This design was run with a modified .lib file in place of the original IHP SG13G2 PDK's. Gate delays, capacitances and power were changed (see the excerpt below), so these are not the results of the original IHP SG13G2. The PDK's .lef, .gds and wire RC files are unchanged.

===== src/rtl/hba_gpio_ext_pkg.sv =====
// Shared definitions for the HBA GPIO peripheral: register map and bus FSM states.
package hba_gpio_ext_pkg;

  localparam int unsigned REG_PINS = 0;
  localparam int unsigned REG_OUT  = 1;
  localparam int unsigned REG_DIR  = 2;
  localparam int unsigned REG_IE   = 3;
  localparam int unsigned REG_RISE = 4;
  localparam int unsigned REG_FALL = 5;
  localparam int unsigned REG_STAT = 6;

  typedef enum logic [1:0] {
    BUS_IDLE  = 2'd0,
    BUS_READ  = 2'd1,
    BUS_WRITE = 2'd2,
    BUS_WAIT  = 2'd3
  } bus_state_e;

endpackage


===== src/rtl/hba_sync_edge.sv =====
// Multi-stage input synchroniser with a one-cycle history register for
// per-bit rising/falling edge pulses.
module hba_sync_edge #(
  parameter int WIDTH  = 8,
  parameter int STAGES = 2
) (
  input  logic             hba_clk,
  input  logic             hba_reset,
  input  logic [WIDTH-1:0] async_in,
  output logic [WIDTH-1:0] sync_out,
  output logic [WIDTH-1:0] rise,
  output logic [WIDTH-1:0] fall
);

  logic [WIDTH-1:0] chain_reg [STAGES];
  logic [WIDTH-1:0] prev_reg;

  always_ff @(posedge hba_clk or posedge hba_reset) begin
    if (hba_reset) begin
      for (int s = 0; s < STAGES; s++) begin
        chain_reg[s] <= '0;
      end
      prev_reg <= '0;
    end else begin
      chain_reg[0] <= async_in;
      for (int s = 1; s < STAGES; s++) begin
        chain_reg[s] <= chain_reg[s-1];
      end
      // History always follows the synchronised value, so it never holds stale data
      prev_reg <= sync_out;
    end
  end

  assign sync_out = chain_reg[STAGES-1];

  generate
    for (genvar gi = 0; gi < WIDTH; gi++) begin : g_edge
      assign rise[gi] = sync_out[gi] & ~prev_reg[gi];
      assign fall[gi] = ~sync_out[gi] & prev_reg[gi];
    end
  endgenerate

endmodule


===== src/rtl/hba_gpio_ext.sv =====
// HBA slave GPIO peripheral: address decode, bus handshake FSM, pin register file,
// sticky edge-status flags and registered interrupt output.
module hba_gpio_ext #(
  parameter int DBUS_WIDTH        = 8,
  parameter int PERIPH_ADDR_WIDTH = 4,
  parameter int REG_ADDR_WIDTH    = 8,
  parameter int ADDR_WIDTH        = PERIPH_ADDR_WIDTH + REG_ADDR_WIDTH,
  parameter int PERIPH_ADDR       = 0,
  parameter int NUM_PINS          = 8,
  parameter int SYNC_STAGES       = 2
) (
  input  logic                  hba_clk,
  input  logic                  hba_reset,
  input  logic                  hba_rnw,
  input  logic                  hba_select,
  input  logic [ADDR_WIDTH-1:0] hba_abus,
  input  logic [DBUS_WIDTH-1:0] hba_dbus,
  output logic [DBUS_WIDTH-1:0] gpio_dbus,
  output logic                  gpio_xferack,
  output logic                  gpio_interrupt,
  output logic [NUM_PINS-1:0]   gpio_out_en,
  output logic [NUM_PINS-1:0]   gpio_out_sig,
  input  logic [NUM_PINS-1:0]   gpio_in_sig
);

  import hba_gpio_ext_pkg::*;

  generate
    if (NUM_PINS < 1 || NUM_PINS > DBUS_WIDTH) begin : g_bad_num_pins
      $error("hba_gpio_ext: NUM_PINS must be in 1..DBUS_WIDTH");
    end
    if (SYNC_STAGES < 2) begin : g_bad_sync_stages
      $error("hba_gpio_ext: SYNC_STAGES must be at least 2");
    end
  endgenerate

  localparam logic [REG_ADDR_WIDTH-1:0] A_PINS = REG_ADDR_WIDTH'(REG_PINS);
  localparam logic [REG_ADDR_WIDTH-1:0] A_OUT  = REG_ADDR_WIDTH'(REG_OUT);
  localparam logic [REG_ADDR_WIDTH-1:0] A_DIR  = REG_ADDR_WIDTH'(REG_DIR);
  localparam logic [REG_ADDR_WIDTH-1:0] A_IE   = REG_ADDR_WIDTH'(REG_IE);
  localparam logic [REG_ADDR_WIDTH-1:0] A_RISE = REG_ADDR_WIDTH'(REG_RISE);
  localparam logic [REG_ADDR_WIDTH-1:0] A_FALL = REG_ADDR_WIDTH'(REG_FALL);
  localparam logic [REG_ADDR_WIDTH-1:0] A_STAT = REG_ADDR_WIDTH'(REG_STAT);

  logic [PERIPH_ADDR_WIDTH-1:0] periph_sel;
  logic [REG_ADDR_WIDTH-1:0]    reg_sel;
  logic                         addr_decode_hit;
  logic                         addr_hit_reg;

  bus_state_e                   state_reg, state_next;
  logic                         xferack_reg, xferack_next;
  logic [DBUS_WIDTH-1:0]        dbus_reg, dbus_next;
  logic                         wr_en;

  logic [NUM_PINS-1:0] out_reg, dir_reg, ie_reg, rise_en_reg, fall_en_reg, stat_reg;
  logic [NUM_PINS-1:0] stat_next, stat_set, stat_clr;
  logic                irq_reg;

  logic [NUM_PINS-1:0] wdata;
  logic [NUM_PINS-1:0] rd_pins;
  logic [NUM_PINS-1:0] pins_value;
  logic [DBUS_WIDTH-1:0] read_data;

  logic [NUM_PINS-1:0] sync_in, pin_rise, pin_fall;

  hba_sync_edge #(
    .WIDTH  (NUM_PINS),
    .STAGES (SYNC_STAGES)
  ) u_sync_edge (
    .hba_clk   (hba_clk),
    .hba_reset (hba_reset),
    .async_in  (gpio_in_sig),
    .sync_out  (sync_in),
    .rise      (pin_rise),
    .fall      (pin_fall)
  );

  assign periph_sel      = hba_abus[ADDR_WIDTH-1:REG_ADDR_WIDTH];
  assign reg_sel         = hba_abus[REG_ADDR_WIDTH-1:0];
  assign addr_decode_hit = (periph_sel == PERIPH_ADDR_WIDTH'(PERIPH_ADDR));
  assign wdata           = hba_dbus[NUM_PINS-1:0];

  // Masking with the ack stops a held select from re-launching the transfer
  always_ff @(posedge hba_clk or posedge hba_reset) begin
    if (hba_reset) begin
      addr_hit_reg <= 1'b0;
      state_reg    <= BUS_IDLE;
      xferack_reg  <= 1'b0;
      dbus_reg     <= '0;
    end else begin
      addr_hit_reg <= addr_decode_hit & hba_select & ~xferack_reg;
      state_reg    <= state_next;
      xferack_reg  <= xferack_next;
      dbus_reg     <= dbus_next;
    end
  end

  always_comb begin
    state_next   = state_reg;
    xferack_next = 1'b0;
    dbus_next    = '0;
    wr_en        = 1'b0;
    case (state_reg)
      BUS_IDLE: begin
        if (addr_hit_reg) begin
          state_next = hba_rnw ? BUS_READ : BUS_WRITE;
        end
      end
      BUS_READ: begin
        xferack_next = 1'b1;
        dbus_next    = read_data;
        state_next   = BUS_WAIT;
      end
      BUS_WRITE: begin
        xferack_next = 1'b1;
        wr_en        = 1'b1;
        state_next   = BUS_WAIT;
      end
      BUS_WAIT: begin
        state_next = BUS_IDLE;
      end
      default: begin
        state_next = BUS_IDLE;
      end
    endcase
  end

  assign pins_value = (dir_reg & out_reg) | (~dir_reg & sync_in);

  always_comb begin
    rd_pins = '0;
    case (reg_sel)
      A_PINS:  rd_pins = pins_value;
      A_OUT:   rd_pins = out_reg;
      A_DIR:   rd_pins = dir_reg;
      A_IE:    rd_pins = ie_reg;
      A_RISE:  rd_pins = rise_en_reg;
      A_FALL:  rd_pins = fall_en_reg;
      A_STAT:  rd_pins = stat_reg;
      default: rd_pins = '0;
    endcase
    read_data = '0;
    read_data[NUM_PINS-1:0] = rd_pins;
  end

  // Output pins never raise a flag; a newly set flag beats a same-cycle clear
  assign stat_set  = ((pin_rise & rise_en_reg) | (pin_fall & fall_en_reg)) & ~dir_reg;
  assign stat_clr  = (wr_en && reg_sel == A_STAT) ? wdata : '0;
  assign stat_next = (stat_reg & ~stat_clr) | stat_set;

  always_ff @(posedge hba_clk or posedge hba_reset) begin
    if (hba_reset) begin
      out_reg     <= '0;
      dir_reg     <= '0;
      ie_reg      <= '0;
      rise_en_reg <= '0;
      fall_en_reg <= '0;
      stat_reg    <= '0;
      irq_reg     <= 1'b0;
    end else begin
      if (wr_en) begin
        case (reg_sel)
          A_PINS, A_OUT: out_reg     <= wdata;
          A_DIR:         dir_reg     <= wdata;
          A_IE:          ie_reg      <= wdata;
          A_RISE:        rise_en_reg <= wdata;
          A_FALL:        fall_en_reg <= wdata;
          default:       ;
        endcase
      end
      stat_reg <= stat_next;
      irq_reg  <= |(stat_reg & ie_reg);
    end
  end

  assign gpio_dbus      = dbus_reg;
  assign gpio_xferack   = xferack_reg;
  assign gpio_interrupt = irq_reg;
  assign gpio_out_en    = dir_reg;
  assign gpio_out_sig   = out_reg;

endmodule

===== config.mk =====
export PLATFORM = ihp-sg13g2
export DESIGN_NAME = hba_gpio_ext
export DESIGN_NICKNAME = d
export VERILOG_FILES = /design/src/rtl/hba_gpio_ext_pkg.sv /design/src/rtl/hba_sync_edge.sv /design/src/rtl/hba_gpio_ext.sv
export SDC_FILE = /design/constraint.sdc
export NUM_CORES = 1
export LEC_CHECK = 0
export ABC_CLOCK_PERIOD_IN_PS = 2300
export BUFFER_PORTS_ARGS = -buffer_cell sg13g2_buf_2
export CORE_MARGIN = 20
export CORE_UTILIZATION = 40
export DETAILED_ROUTE_END_ITERATION = 10
export LIB_FILES = /design/modified/sg13g2_stdcell_typ_1p20V_25C.lib
export PLACE_DENSITY = 0.71
export SETUP_SLACK_MARGIN = 0.02
export SLEW_MARGIN = 20
export SYNTH_ARGS = -nofsm -noshare
export SYNTH_HDL_FRONTEND = slang
export SYNTH_SLANG_ARGS = --single-unit

===== constraint.sdc =====
create_clock -name hba_clk -period 2.3 [get_ports hba_clk]
set_input_delay 0 -clock hba_clk [delete_from_list [all_inputs] [get_ports hba_clk]]
set_output_delay 0 -clock hba_clk [all_outputs]
set_load 0.05 [all_outputs]

===== ihp-sg13g2_excerpts/config.mk =====
# From ihp-sg13g2/config.mk (excerpt)
# A value set with ?= is a default, which the design's own settings replace.
export DONT_USE_CELLS += \
sg13g2_lgcp_1 \
sg13g2_sighold \
sg13g2_slgcp_1 \
sg13g2_dfrbp_2
export MIN_ROUTING_LAYER    ?= Metal2
export MAX_ROUTING_LAYER    ?= Metal5

===== ihp-sg13g2_excerpts/tech.lef =====
# From ihp-sg13g2/lef/sg13g2_tech.lef (excerpt)
LAYER Metal1
  TYPE ROUTING ;
  DIRECTION HORIZONTAL ;
  PITCH 0.42 ;
  WIDTH 0.16 ;
END Metal1
LAYER Metal2
  TYPE ROUTING ;
  DIRECTION VERTICAL ;
  PITCH 0.48 ;
  WIDTH 0.20 ;
END Metal2
LAYER Metal3
  TYPE ROUTING ;
  DIRECTION HORIZONTAL ;
  PITCH 0.42 ;
  WIDTH 0.20 ;
END Metal3
LAYER Metal4
  TYPE ROUTING ;
  DIRECTION VERTICAL ;
  PITCH 0.48 ;
  WIDTH 0.20 ;
END Metal4
LAYER Metal5
  TYPE ROUTING ;
  DIRECTION HORIZONTAL ;
  PITCH 0.42 ;
  WIDTH 0.20 ;
END Metal5
# From ihp-sg13g2/lef/sg13g2_stdcell.lef (excerpt)
SITE CoreSite
  CLASS CORE ;
  SIZE 0.48 BY 3.78 ;
END CoreSite

===== ihp-sg13g2_excerpts/setRC.tcl =====
# From ihp-sg13g2/setRC.tcl (excerpt)
# kohm/um and pF/um, for estimates until the routed wires are extracted.
set_layer_rc -layer Metal2 -resistance 2.53519E-03 -capacitance 1.69121E-04
set_layer_rc -layer Metal3 -resistance 1.54329E-03 -capacitance 1.82832E-04
set_layer_rc -layer Metal4 -resistance 6.31424E-04 -capacitance 1.66454E-04
set_layer_rc -layer Metal5 -resistance 6.84051E-04 -capacitance 8.57431E-05
set_wire_rc -signal -resistance 2.07259E-03 -capacitance 1.73072E-04
set_wire_rc -clock -resistance 2.48603E-03 -capacitance 1.44812E-04

===== ihp-sg13g2_excerpts/modified/cells.lib =====
/* modified .lib: these are not the original PDK's values */
/* An excerpt, not the whole library; the values are the modified ones that the flow read. It holds,
   for a selection of cell families, the type with the most instances after synthesis of the first
   run. It also covers part of the worst setup path after layout of the first run. Delay tables are
   given for some arcs of that path, cut to the rows and columns near its slews and loads. Where
   several tables fit an arc's edges, the slowest sets its delay; tables that set no delay on this
   path are left out. The other tables are samples, cut to their first index points. Everything else
   is left out. */
/* /design/modified/sg13g2_stdcell_typ_1p20V_25C.lib (modified) */
library (sg13g2_stdcell_typ_1p20V_25C) {
  delay_model : table_lookup;
  capacitive_load_unit (1,pf);
  leakage_power_unit : "1pW";
  time_unit : "1ns";
  voltage_unit : "1V";
  nom_voltage : 1.2;
  power_lut_template (POWER_7x7ds1) {
    variable_1 : input_transition_time;
    variable_2 : total_output_net_capacitance;
  }
  lu_table_template (TIMING_DELAY_7x7ds1) {
    variable_1 : input_net_transition;
    variable_2 : total_output_net_capacitance;
  }
  power_lut_template (passive_POWER_7x1ds1) {
    variable_1 : input_transition_time;
  }
  cell (sg13g2_a21oi_1) {
    area : 9.072;
    cell_leakage_power : 57.2385;
    pin (Y) {
      direction : "output";
      function : "!((A1*A2)+B1)";
      timing () {
        related_pin : "A1";
        timing_sense : negative_unate;
        timing_type : combinational;
        cell_rise (TIMING_DELAY_7x7ds1) {
          index_1 ("0.0186, 0.0966");
          index_2 ("0.001, 0.0234");
          values ( \
            "0.068958, 0.262693", \
            "0.106792, 0.310408" \
          );
        }
      }
    }
    pin (A1) {
      direction : "input";
      capacitance : 0.0029235;
    }
    pin (A2) {
      direction : "input";
      capacitance : 0.00295801;
    }
    pin (B1) {
      direction : "input";
      capacitance : 0.00279194;
    }
  }
  cell (sg13g2_and2_1) {
    area : 9.072;
    cell_leakage_power : 100.455;
    pin (X) {
      direction : "output";
      function : "(A*B)";
      timing () {
        related_pin : "A";
        timing_sense : positive_unate;
        timing_type : combinational;
        cell_rise (TIMING_DELAY_7x7ds1) {
          index_1 ("0.0186, 0.0966");
          index_2 ("0.001, 0.0234, 0.039");
          values ( \
            "0.110054, 0.224236, 0.296783", \
            "0.163489, 0.279287, 0.351708" \
          );
        }
      }
    }
    pin (A) {
      direction : "input";
      capacitance : 0.00279682;
    }
    pin (B) {
      direction : "input";
      capacitance : 0.00278973;
    }
  }
  cell (sg13g2_buf_1) {
    area : 7.2576;
    cell_leakage_power : 76.1187;
    pin (X) {
      direction : "output";
      function : "A";
      timing () {
        related_pin : "A";
        timing_sense : positive_unate;
        timing_type : combinational;
        cell_rise (TIMING_DELAY_7x7ds1) {
          index_1 ("0.174, 0.3294, 0.6408");
          index_2 ("0.039, 0.0648");
          values ( \
            "0.2122, 0.283416", \
            "0.243724, 0.314619", \
            "0.289196, 0.360001" \
          );
        }
      }
    }
    pin (A) {
      direction : "input";
      capacitance : 0.00244446;
    }
  }
  cell (sg13g2_dfrbpq_1) {
    area : 48.9888;
    cell_leakage_power : 372.677;
    pin (Q) {
      direction : "output";
      function : "IQ";
      timing () {
        related_pin : "CLK";
        timing_sense : non_unate;
        timing_type : rising_edge;
        cell_rise (TIMING_DELAY_7x7ds1) {
          index_1 ("0.0186, 0.0966, 0.174");
          index_2 ("0.001, 0.0234, 0.039, 0.0648");
          values ( \
            "0.184448, 0.261436, 0.312549, 0.397356", \
            "0.228782, 0.306448, 0.357698, 0.442082", \
            "0.259071, 0.336595, 0.387832, 0.472203" \
          );
        }
      }
    }
    pin (CLK) {
      direction : "input";
      capacitance : 0.00232653;
      internal_power () {
        rise_power (passive_POWER_7x1ds1) {
          index_1 ("0.0186, 0.0966, 0.174");
          values ( \
            "0.0125934, 0.012153, 0.0121831" \
          );
        }
      }
    }
    pin (D) {
      direction : "input";
      capacitance : 0.00119248;
    }
    pin (RESET_B) {
      direction : "input";
      capacitance : 0.00427279;
    }
    ff (IQ,IQN) {
      clear : "RESET_B'";
      clocked_on : "CLK";
      next_state : "D";
    }
  }
  cell (sg13g2_inv_1) {
    area : 5.4432;
    cell_leakage_power : 28.3514;
    pin (Y) {
      direction : "output";
      function : "!(A)";
    }
    pin (A) {
      direction : "input";
      capacitance : 0.00263805;
    }
  }
  cell (sg13g2_inv_2) {
    area : 7.2576;
    pin (Y) {
      direction : "output";
      function : "!(A)";
      timing () {
        related_pin : "A";
        timing_sense : negative_unate;
        timing_type : combinational;
        cell_fall (TIMING_DELAY_7x7ds1) {
          index_1 ("0.0966, 0.174");
          index_2 ("0.001, 0.0468, 0.078");
          values ( \
            "0.0513272, 0.175874, 0.23256", \
            "0.0644433, 0.226785, 0.293418" \
          );
        }
      }
    }
    pin (A) {
      direction : "input";
      capacitance : 0.00522089;
    }
  }
  cell (sg13g2_mux2_1) {
    area : 18.144;
    cell_leakage_power : 142.877;
    pin (X) {
      direction : "output";
      function : "(!S*A0)+(S*A1)";
      timing () {
        related_pin : "S";
        timing_sense : negative_unate;
        timing_type : combinational;
        when : "(A0 * !A1)";
        cell_fall (TIMING_DELAY_7x7ds1) {
          index_1 ("0.174, 0.3294");
          index_2 ("0.001, 0.0234, 0.039");
          values ( \
            "0.255111, 0.342082, 0.390127", \
            "0.295392, 0.382487, 0.430401" \
          );
        }
      }
      internal_power () {
        related_pin : "S";
        rise_power (POWER_7x7ds1) {
          index_1 ("0.0186, 0.0966");
          index_2 ("0.001, 0.0234, 0.039");
          values ( \
            "0.00807833, 0.00841706, 0.00844153", \
            "0.00799703, 0.00831859, 0.00837057" \
          );
        }
      }
    }
    pin (A0) {
      direction : "input";
      capacitance : 0.00314202;
    }
    pin (A1) {
      direction : "input";
      capacitance : 0.00325961;
    }
    pin (S) {
      direction : "input";
      capacitance : 0.00570685;
    }
  }
  cell (sg13g2_nand3b_1) {
    area : 12.7008;
    cell_leakage_power : 98.2025;
    pin (Y) {
      direction : "output";
      function : "!(!A_N*B*C)";
      timing () {
        related_pin : "A_N";
        timing_sense : positive_unate;
        timing_type : combinational;
        cell_rise (TIMING_DELAY_7x7ds1) {
          index_1 ("0.0186, 0.0966");
          index_2 ("0.001, 0.0234, 0.039");
          values ( \
            "0.0620459, 0.135035, 0.184", \
            "0.0998321, 0.173536, 0.222666" \
          );
        }
      }
      internal_power () {
        related_pin : "C";
        rise_power (POWER_7x7ds1) {
          index_1 ("0.0186, 0.0966");
          index_2 ("0.001, 0.0234");
          values ( \
            "0.00372955, 0.00375551", \
            "0.00341778, 0.00359714" \
          );
        }
      }
    }
    pin (A_N) {
      direction : "input";
      capacitance : 0.00244482;
    }
    pin (B) {
      direction : "input";
      capacitance : 0.0032704;
    }
    pin (C) {
      direction : "input";
      capacitance : 0.00328882;
    }
  }
  cell (sg13g2_nor2_1) {
    area : 7.2576;
    cell_leakage_power : 44.7787;
    pin (Y) {
      direction : "output";
      function : "!(A+B)";
    }
    pin (A) {
      direction : "input";
      capacitance : 0.00322312;
    }
    pin (B) {
      direction : "input";
      capacitance : 0.0030942;
    }
  }
  cell (sg13g2_nor4_2) {
    area : 21.7728;
    pin (Y) {
      direction : "output";
      function : "!(A+B+C+D)";
      timing () {
        related_pin : "D";
        timing_sense : negative_unate;
        timing_type : combinational;
        cell_rise (TIMING_DELAY_7x7ds1) {
          index_1 ("0.0966, 0.174, 0.3294");
          index_2 ("0.001, 0.0468");
          values ( \
            "0.123748, 0.522709", \
            "0.149306, 0.561755", \
            "0.185055, 0.644058" \
          );
        }
      }
    }
    pin (A) {
      direction : "input";
      capacitance : 0.00610441;
    }
    pin (B) {
      direction : "input";
      capacitance : 0.00606019;
    }
    pin (C) {
      direction : "input";
      capacitance : 0.00601238;
    }
    pin (D) {
      direction : "input";
      capacitance : 0.00586601;
    }
  }
  cell (sg13g2_o21ai_1) {
    area : 9.072;
    cell_leakage_power : 83.5824;
    pin (Y) {
      direction : "output";
      function : "!((A1+A2)*B1)";
      timing () {
        related_pin : "A1";
        timing_sense : negative_unate;
        timing_type : combinational;
        cell_rise (TIMING_DELAY_7x7ds1) {
          index_1 ("0.0186, 0.0966");
          index_2 ("0.001, 0.0234");
          values ( \
            "0.10561, 0.353331", \
            "0.15065, 0.404531" \
          );
        }
      }
    }
    pin (A1) {
      direction : "input";
      capacitance : 0.00340527;
    }
    pin (A2) {
      direction : "input";
      capacitance : 0.00337401;
    }
    pin (B1) {
      direction : "input";
      capacitance : 0.00324173;
    }
  }
  cell (sg13g2_or4_1) {
    area : 14.5152;
    cell_leakage_power : 67.0189;
    pin (X) {
      direction : "output";
      function : "(A+B+C+D)";
      timing () {
        related_pin : "A";
        timing_sense : positive_unate;
        timing_type : combinational;
        cell_fall (TIMING_DELAY_7x7ds1) {
          index_1 ("0.0186, 0.0966");
          index_2 ("0.0234, 0.039");
          values ( \
            "0.464596, 0.534404", \
            "0.509075, 0.580105" \
          );
        }
      }
    }
    pin (A) {
      direction : "input";
      capacitance : 0.00271724;
    }
    pin (B) {
      direction : "input";
      capacitance : 0.00262201;
    }
    pin (C) {
      direction : "input";
      capacitance : 0.00258761;
    }
    pin (D) {
      direction : "input";
      capacitance : 0.0025014;
    }
  }
  cell (sg13g2_xor2_1) {
    area : 14.5152;
    cell_leakage_power : 107.194;
    pin (X) {
      direction : "output";
      function : "(A^B)";
      timing () {
        related_pin : "A";
        timing_sense : non_unate;
        timing_type : combinational;
        cell_rise (TIMING_DELAY_7x7ds1) {
          index_1 ("0.0186, 0.0966, 0.174");
          index_2 ("0.001, 0.0234");
          values ( \
            "0.0587262, 0.190667", \
            "0.0873396, 0.223767", \
            "0.10485, 0.25163" \
          );
        }
      }
    }
    pin (A) {
      direction : "input";
      capacitance : 0.00494093;
    }
    pin (B) {
      direction : "input";
      capacitance : 0.00441662;
    }
  }
}

The following results are with the modified .lib, not the original.
Word level (Yosys, flattened, before mapping)
Cells that the tools add are included.

Register bits: 85. Logic and storage cells: 91. Output and inout bits: 26. Input bits: 32.

Equal/unequal tests: 10. Bitwise operators: 47. Reduce and logical (&&, ||, !) cells: 12. Muxes and demuxes: 8.

Operators by type and width (count): $and A8 B8 Y8 (7); $pmux W8 S7 (1); $eq A8 B3 Y1 const B (3); $or A8 B8 Y8 (3); $and A1 B1 Y1 (18); $not A1 Y1 (17); $eq A8 B2 Y1 const B (2); $mux W8 (2); $not A8 Y8 (2); $reduce_and A2 Y1 (5); $eq A8 B1 Y1 const B (1); $logic_not A8 Y1 (1); $reduce_or A8 Y1 (1); $pmux W2 S3 (1); $eq A2 B2 Y1 const B (2); $logic_not A4 Y1 (1); $mux W2 (2); $reduce_or A2 Y1 (2); $eq A2 B1 Y1 const B (1); $logic_not A2 Y1 (1); $mux W1 (2); $ne A2 B2 Y1 const B (1); $logic_and A1 B1 Y1 (1).

Depth between registers and ports, before layout
Gate-level depths: netlist of the first run.

Depth after elaboration: 7. Depth in mapped cells: 6. Depth with buffers taken out: 4.

Modules after synthesis
From an unflattened synthesis of the first run, not the netlist that was laid out.

Cells, all modules: 311. Area, all modules: 6736.2 sq um.

Modules (own cells, without submodules): hba_gpio_ext (times used 1, cells an instance 262, area each 5351.8 sq um, seq. area each 2988.3 sq um); hba_sync_edge (times used 1, cells an instance 49, area each 1384.4 sq um, seq. area each 1175.7 sq um).

Worst setup path after synthesis of the first run
OpenSTA, ideal clock, no wires.

Path type: input port to flip-flop. From: input hba_abus[7]. To: register dir_reg[3] (netlist: gpio_out_en[3]). Setup time: 0.152 ns. Data required time: 2.148 ns. Buffers on the path: 1. Data arrival time: 1.631 ns. Cell stages on the path: 5. Path slack: 0.516 ns. Path through: or4_1 or4_1 buf_4 nor4_2 mux2_1.

Longest elaborated chain between the ends: 2.

Ends and longest elaborated chain: start, declared (line hba_gpio_ext.sv:16) `input logic [ADDR_WIDTH-1:0] hba_abus,`; $eq A8 B2 Y1 (line hba_gpio_ext.sv:162) `case (reg_sel)`; $reduce_and A2 Y1 (no source line); end signal, assigned (line hba_gpio_ext.sv:164) `A_DIR: dir_reg <= wdata;`; end, declared (line hba_gpio_ext.sv:55) `logic [NUM_PINS-1:0] out_reg, dir_reg, ie_reg, rise_en_reg, fall_en_reg, stat_reg;`.

No other way between the ends. A chain may end at the register's enable or synchronous reset.

Final worst setup path of the first run
From: register state_reg[1]. To: register rise_en_reg[5].

Longest elaborated chain between the ends: 3.

Ends and longest elaborated chain: start, declared (line hba_gpio_ext.sv:50) `bus_state_e state_reg, state_next;`; start signal, assigned (line hba_gpio_ext.sv:92) `state_reg <= state_next;`; $eq A2 B2 Y1 (line hba_gpio_ext.sv:103) `case (state_reg)`; $mux W1 (line hba_gpio_ext.sv:103); $reduce_and A2 Y1 (no source line); end signal, assigned (line hba_gpio_ext.sv:166) `A_RISE: rise_en_reg <= wdata;`; end, declared (line hba_gpio_ext.sv:55).

No other way between the ends.

The excerpt's cells in the synthesized netlist of the first run
Instances and area: dfrbpq_1 (count 85, area of all instances 4164.0 sq um); mux2_1 (count 56, area of all instances 1016.1 sq um); a21oi_1 (count 19, area of all instances 172.4 sq um); nand3b_1 (count 14, area of all instances 177.8 sq um); nor2_1 (count 10, area of all instances 72.6 sq um); o21ai_1 (count 8, area of all instances 72.6 sq um); buf_1 (count 7, area of all instances 50.8 sq um); nor4_2 (count 5, area of all instances 108.9 sq um); inv_1 (count 5, area of all instances 27.2 sq um); or4_1 (count 3, area of all instances 43.5 sq um); and2_1 (count 3, area of all instances 27.2 sq um); inv_2 (count 2, area of all instances 14.5 sq um); xor2_1 (count 1, area of all instances 14.5 sq um); other types (15) (count 72, area of all instances 830.6 sq um); total (count 290, area of all instances 6792.7 sq um).

Worst setup path after layout of the first run, arc by arc
Loads are pin plus wire capacitance. Wire resistance can move a delay away from a plain table lookup.

Path type: flip-flop to flip-flop. Clock arrival at the launching flip-flop: 0.3395 ns.

Arcs: dfrbpq_1 (arc CLK -> Q, transitions rise -> rise, input wire delay 0.0000 ns, input slew 0.0333 ns, load 0.0240 pF, arc delay 0.2717 ns); inv_2 (arc A -> Y, transitions rise -> fall, input wire delay 0.0001 ns, input slew 0.1217 ns, load 0.0141 pF, arc delay 0.0946 ns); or4_1 (arc A -> X, transitions fall -> fall, input wire delay 0.0001 ns, input slew 0.0657 ns, load 0.0334 pF, arc delay 0.5365 ns); nor4_2 (arc D -> Y, transitions fall -> rise, input wire delay 0.0006 ns, input slew 0.2270 ns, load 0.0084 pF, arc delay 0.2305 ns); buf_1 (arc A -> X, transitions rise -> rise, input wire delay 0.0001 ns, input slew 0.2183 ns, load 0.0640 pF, arc delay 0.2894 ns); mux2_1 (arc S -> X, transitions rise -> fall, input wire delay 0.0011 ns, input slew 0.2621 ns, load 0.0036 pF, arc delay 0.2881 ns).

Data arrival time: 2.0523 ns. Data required time: 2.4956 ns. Path slack: 0.4433 ns.

The following results are with the modified .lib, not the original.
==> metrics.md, run 1 <==
| Metric | Value |
|---|---|
| Worst-margin pin slew | `600 ps` |
| Unrepaired setup endpoints after global routing | `false` |
| PD cells | `484 nW/um2` |
| Crit path arrival time | `2050 ps` |
| Most frequent cells in the layout | `dfrbpq_1 (85), buf_2 (57), mux2_1 (56), buf_1 (48), dlygate4sd3_1 (20)` |
| Dpl ws | `355 ps` |
| Core Util, Final | `0.506` |
| Part of the power in the clock network | `0.260` |
| Crit path kind | `flop to flop` |
| Crit path max fanout | `6` |
| NetSw | `0.000624 W` |
| Initial Utilization | `0.419` |
| Pint | `0.00335 W` |
| Critical Path Source Type | `flop` |
| CTS buffer count | `17` |
| Initial antenna violation count | `0` |
| Post-layout min period | `1860 ps` |
| Die Area | `29,000 um2` |
| Clock Latency Late Sink | `340 ps` |
| Sequential area share after synthesis | `0.613` |
| Critical Path RT | `2500 ps` |
| Vias | `2,678` |
| Switching Fraction | `0.157` |
| Fin nets | `442` |
| Antenna Violating Nets Remaining | `0` |
| Final Setup Violations | `0` |
| CTS H-tree depth | `4` |
| Die H | `170 um` |
| Clock skew | `3.72 ps` |
| Post-Synthesis Cell Area | `6790 um2` |
| TritonCTS clock tree | `done` |
| Tot Pwr | `0.00397 W` |
| Setup slack, reg-to-reg | `440 ps` |
| Wire per inst | `30.5 um` |
| DP HPWL | `9.47 mm` |
| Worst min path class | `input pin to flop` |
| Max_slew headroom | `0.761` |
| Reg power frac | `0.651` |
| Syn_nets | `322` |
| Comb pwr share | `0.089` |
| Clock root buffer | `buf_4` |
| First-pass GRT wire length | `19.8 mm` |
| Netlist cell types | `28` |
| Fmax | `539 MHz` |
| Worst VDD drop | `11.1 mV` |
| Core Rows | `33` |
| Vias per inst | `6.39` |
| # Post-CTS Setup Buffers | `0` |
| DRT iter0 DRCs | `152` |
| Synth Instances | `290` |
| Yosys warns | `1` |
| Number of global-route vias before repair | `2,884` |
| CTS max path bufs | `2` |
| Total wire length | `12.8 mm` |
| Final Hold Fails | `0` |
| Well Taps | `0` |
| Core footprint | `16,200 um2` |
| Flops & latches, synth | `85` |
| Overflow left after global routing | `0` |
| Synth Area per Inst | `23.4 um2` |
| Min setup slack post-route | `443 ps` |
| P_leak | `279 nW` |
| Final Slew Violations | `0` |
| Max-cap check violation count | `0` |
| Die Wd | `170 um` |
| Dpl cells | `371` |
| CTS sink count | `85` |
| TritonRoute pass-1 iters | `4` |
| IO Port Bufs | `57` |
| Tot GR Track Use | `0.0620` |
| Non-Filler Instances | `419` |
| Area Growth Syn to Fin | `20.9%` |
| Largest net degree at the start of global routing | `17` |
| IO Pins | `58` |
| Worst-path clk slew | `30 ps` |
| CP endpoint kind | `flop` |
| Final GP Congestion | `0.490` |
| Violated checks | `fanout limit` |
| Final period util | `0.807` |
| Setup TNS | `0 ps` |
| Antenna Cells | `0` |
| Max-fanout violation count | `1` |
| Share of post-route cells with drive strength above 1 | `0.193` |
| Status | `finished with violations` |
| Commonest non-fill, non-tap cell in the layout | `dfrbpq_1` |
| Residual DRC | `0` |
[worst paths after layout]
check / startpoint / end / cells after the start
worst max-delay path: state_reg[1] / rise_en_reg[5] / 5
worst min-delay path: hba_abus[0] / gpio_dbus[4] / 4
worst max register to register: state_reg[1] / rise_en_reg[5] / 5
worst min register to register: u_sync_edge.chain_reg[11] / u_sync_edge.sync_out[3] / 0
max in group asynchronous: hba_reset / u_sync_edge.chain_reg[10] / 5
min in group asynchronous: hba_reset / ie_reg[7] / 2
[layout make-up]
| cell class | count | area [um2] |
|---|---|---|
| repair buffers | 114 | 1110 |
| fillers | 878 | 8010 |
| inverters | 7 | 41.7 |
| flip-flops and latches | 85 | 4160 |
| multi-input cells | 185 | 2420 |
| clock buffers | 28 | 472 |
[power groups by stage]
stage               Combinational [W]  Sequential, W  Clock (W)
CTS                          0.000353        0.00258    0.00105
global placement             0.000323        0.00260          0
finish                       0.000354        0.00258    0.00103
detailed placement           0.000328        0.00261          0
global route                 0.000381        0.00260    0.00110
floorplan                    0.000172        0.00265          0
[stage by stage]
step                      hold slack, ps  cell area, um2
after floorplan                     38.0            6790
after global placement              96.7            7410
after detailed placement            96.7            7410
after CTS                           69.7            8210
after global routing                96.9            8210
final                               82.4            8210
[critical path, stage by stage (launching register included)]
cell,delay [ps]
dfrbpq_1,270
inv_2,90
or4_1,540
nor4_2,230
buf_1,290
mux2_1,290
[routing by layer]
layer / vias up / routed length [um] / share of wire / track usage
Metal2: 1212 / 6580 / 0.51 / 0.152
Metal4: 4 / 473 / 0.037 / 0.000951
Metal5: - / 70 / 0.0055 / 0.00111
Metal3: 71 / 5660 / 0.44 / 0.100
Metal1: 1391 / - / - / -
[synthesized netlist by cell type (all sizes together)]
master | count | area [um2]
nor2 | 10 | 72.6
inv | 7 | 41.7
nor4 | 6 | 120
buf | 13 | 165
o21ai | 8 | 72.6
nor2b | 6 | 54.4
or2 | 2 | 18.1
nor3 | 3 | 27.2
nand2b | 7 | 63.5
nand3 | 4 | 36.3
a21oi | 19 | 172
nand4 | 9 | 98.0
and3 | 1 | 12.7
nand2 | 8 | 58.1
xor2 | 1 | 14.5
a21o | 7 | 88.9
dfrbpq | 85 | 4160
or4 | 3 | 43.5
mux4 | 1 | 38.1
a22oi | 10 | 108
a221oi | 7 | 102
nand3b | 14 | 178
mux2 | 56 | 1020
and2 | 3 | 27.2
[logic make-up after synthesis]
family	share of synthesized area
AOI/OAI and AO/OA	0.0801
xor gates and xnor gates	0.00214
buffers and inverters	0.0305
DFF	0.613
muxes	0.155
and+or+nand+nor	0.119
[what timing repair did]
| item | 4_1_cts | 5_1_grt |
|---|---|---|
| hold buffers | 20 | 0 |
| endpoints found under the hold margin | 51 | 0 |
| gates resized for setup | 0 | 0 |
Power figures use the tool's default switching activity.
==> run 2: changes to the inputs <==
--- a/config.mk
+++ b/config.mk
@@ -5,7 +5,7 @@
 export SDC_FILE = /design/constraint.sdc
 export NUM_CORES = 1
 export LEC_CHECK = 0
-export ABC_CLOCK_PERIOD_IN_PS = 2300
+export ABC_CLOCK_PERIOD_IN_PS = 1700
 export BUFFER_PORTS_ARGS = -buffer_cell sg13g2_buf_2
 export CORE_MARGIN = 20
 export CORE_UTILIZATION = 40
==> constraint.sdc (replaced) <==
create_clock -name hba_clk -period 1.7 [get_ports hba_clk]
set_input_delay 0 -clock hba_clk [delete_from_list [all_inputs] [get_ports hba_clk]]
set_output_delay 0 -clock hba_clk [all_outputs]
set_load 0.05 [all_outputs]
The following results are with the modified .lib, not the original.
==> run 2 against run 1 <==
The flow still finishes with violations (fanout limit). Combinational power is 46% higher. Sequential cell count stayed put. Final area is 1.6% higher. Sequential power is 35% higher. Largest cell class unchanged.
==> metrics.md, run 2 (synthesized netlist as in run 1, its figures left out) <==
| Metric | Value |
|---|---|
| Status | `finished with violations` |
| Violated checks | `fanout limit` |
| Core footprint | `16,200 um2` |
| DP HPWL | `9.73 mm` |
| PD cells | `648 nW/um2` |
| Die Wd | `170 um` |
| Antenna Cells | `0` |
| Area Growth Syn to Fin | `22.9%` |
| Overflow left after global routing | `0` |
| Residual DRC | `0` |
| IO Port Bufs | `57` |
| Largest net degree at the start of global routing | `17` |
| Crit path arrival time | `1820 ps` |
| Worst-path clk slew | `30 ps` |
| Number of global-route vias before repair | `2,931` |
| Wire per inst | `30.8 um` |
| Die Area | `29,000 um2` |
| Clock skew | `3.10 ps` |
| Reg2reg end | `gpio_out_en[0]` |
| Well Taps | `0` |
| Clock Latency Late Sink | `340 ps` |
| Fin nets | `452` |
| Clock root buffer | `buf_4` |
| Tot Pwr | `0.00541 W` |
| Fmax | `616 MHz` |
| Hold path endpoint | `stat_reg[3]` |
| Initial antenna violation count | `0` |
| Crit path max fanout | `5` |
| Antenna Violating Nets Remaining | `0` |
| Max-fanout violation count | `1` |
| Vias per inst | `6.38` |
| Die H | `170 um` |
| CTS buffer count | `17` |
| Crit path kind | `flop to flop` |
| Final period util | `0.954` |
| Core Rows | `33` |
| Final Setup Violations | `0` |
| Share of post-route cells with drive strength above 1 | `0.212` |
| Total wire length | `13.2 mm` |
| TritonCTS clock tree | `done` |
| Vias | `2,739` |
| Post-layout min period | `1620 ps` |
| Hold_sp | `hba_abus[2]` |
| FF-to-FF Start | `state_reg[1]` |
| Critical Path Source Type | `flop` |
| Setup slack, reg-to-reg | `80 ps` |
| Seq. cell area | `4170 um2` |
| CTS max path bufs | `2` |
| CTS H-tree depth | `4` |
| Final GP Congestion | `0.491` |
| Critical Path RT | `1900 ps` |
| Initial Utilization | `0.419` |
| Final Slew Violations | `0` |
| Unrepaired setup endpoints after global routing | `false` |
| CP endpoint kind | `flop` |
| First-pass GRT wire length | `20.5 mm` |
| TritonRoute pass-1 iters | `4` |
| P_leak | `276 nW` |
| Multi-input gate area | `2420 um2` |
| Dpl cells | `378` |
| Worst-margin pin slew | `258 ps` |
| CTS sink count | `85` |
| Final Hold Fails | `0` |
| IO Pins | `58` |
| Tot GR Track Use | `0.0645` |
| Worst reg2reg path depth | `6` |
| Fill count | `880` |
| Non-Filler Instances | `429` |
| Most frequent cells in the layout | `dfrbpq_1 (84), buf_2 (61), mux2_1 (56), buf_1 (49), dlygate4sd3_1 (21)` |
| Commonest non-fill, non-tap cell in the layout | `dfrbpq_1` |
| DRT iter0 DRCs | `151` |
| Worst VDD drop | `8.34 mV` |
| Max-cap check violation count | `0` |
| Worst min path class | `input pin to flop` |
| Max_slew headroom | `0.897` |
| Min-Delay Path Depth | `3` |
-- run 2: final cells by class --
cell class | instances | share of cell area
clock buffer | 28 | 0.0565
inverter | 7 | 0.00565
multi-input combinational | 185 | 0.290
sequential | 85 | 0.499
timing repair buffer | 124 | 0.148
-- run 2: worst max-delay path, cell delays in order (launching register included) --
cell and delay, ps:
dfrbpq_2 250, inv_4 60, or4_1 380, buf_8 120, nor4_2 250, buf_2 180, mux2_1 230
-- run 2: how the worst max path moves through the flow --
stage | slack (ps) | startpoint | cells after the start | end
2_1_floorplan | -80 | hba_abus[7] | 5 | gpio_out_en[3]
3_3_place_gp | 70 | hba_abus[7] | 7 | gpio_out_sig[1]
3_5_place_dp | 70 | hba_abus[7] | 7 | rise_en_reg[4]
4_1_cts | 60 | state_reg[1] | 6 | rise_en_reg[4]
5_1_grt | 10 | state_reg[1] | 6 | gpio_out_en[4]
6_report | 80 | state_reg[1] | 6 | gpio_out_en[0]
-- run 2: where the power goes --
part	switching, W	internal, W
clock network	0.000484	0.000916
registers	0.000107	0.00338
logic	0.000265	0.000252
total	0.000856	0.00455
-- run 2: metal layers --
layer	global-route usage	up-vias	share of wire	routed length, um
Metal1	-	1410	-	-
Metal2	0.168	1256	0.54	7080
Metal3	0.0983	71	0.44	5740
Metal4	0	2	0.028	369
Metal5	0	-	0.00023	3
-- run 2: stage by stage --
step	TNS [ps]	instance area (um2)	hold slack [ps]	setup slack [ps]	utilization
after floorplan	-2650	6790	38.0	-83.5	-
after global placement	0	7480	96.9	73.2	0.461
after detailed placement	0	7480	97.5	65.8	0.461
after CTS	0	8290	23.0	61.9	0.511
after global routing	0	8350	35.0	10.2	0.514
final	0	8350	36.8	77.8	0.514
-- run 2: repair_timing --
action,CTS,global route
hold endpoints to repair,54,0
setup buffers,0,2
gates resized for setup,0,8
endpoints found under the setup margin,0,36
hold buffers,21,0
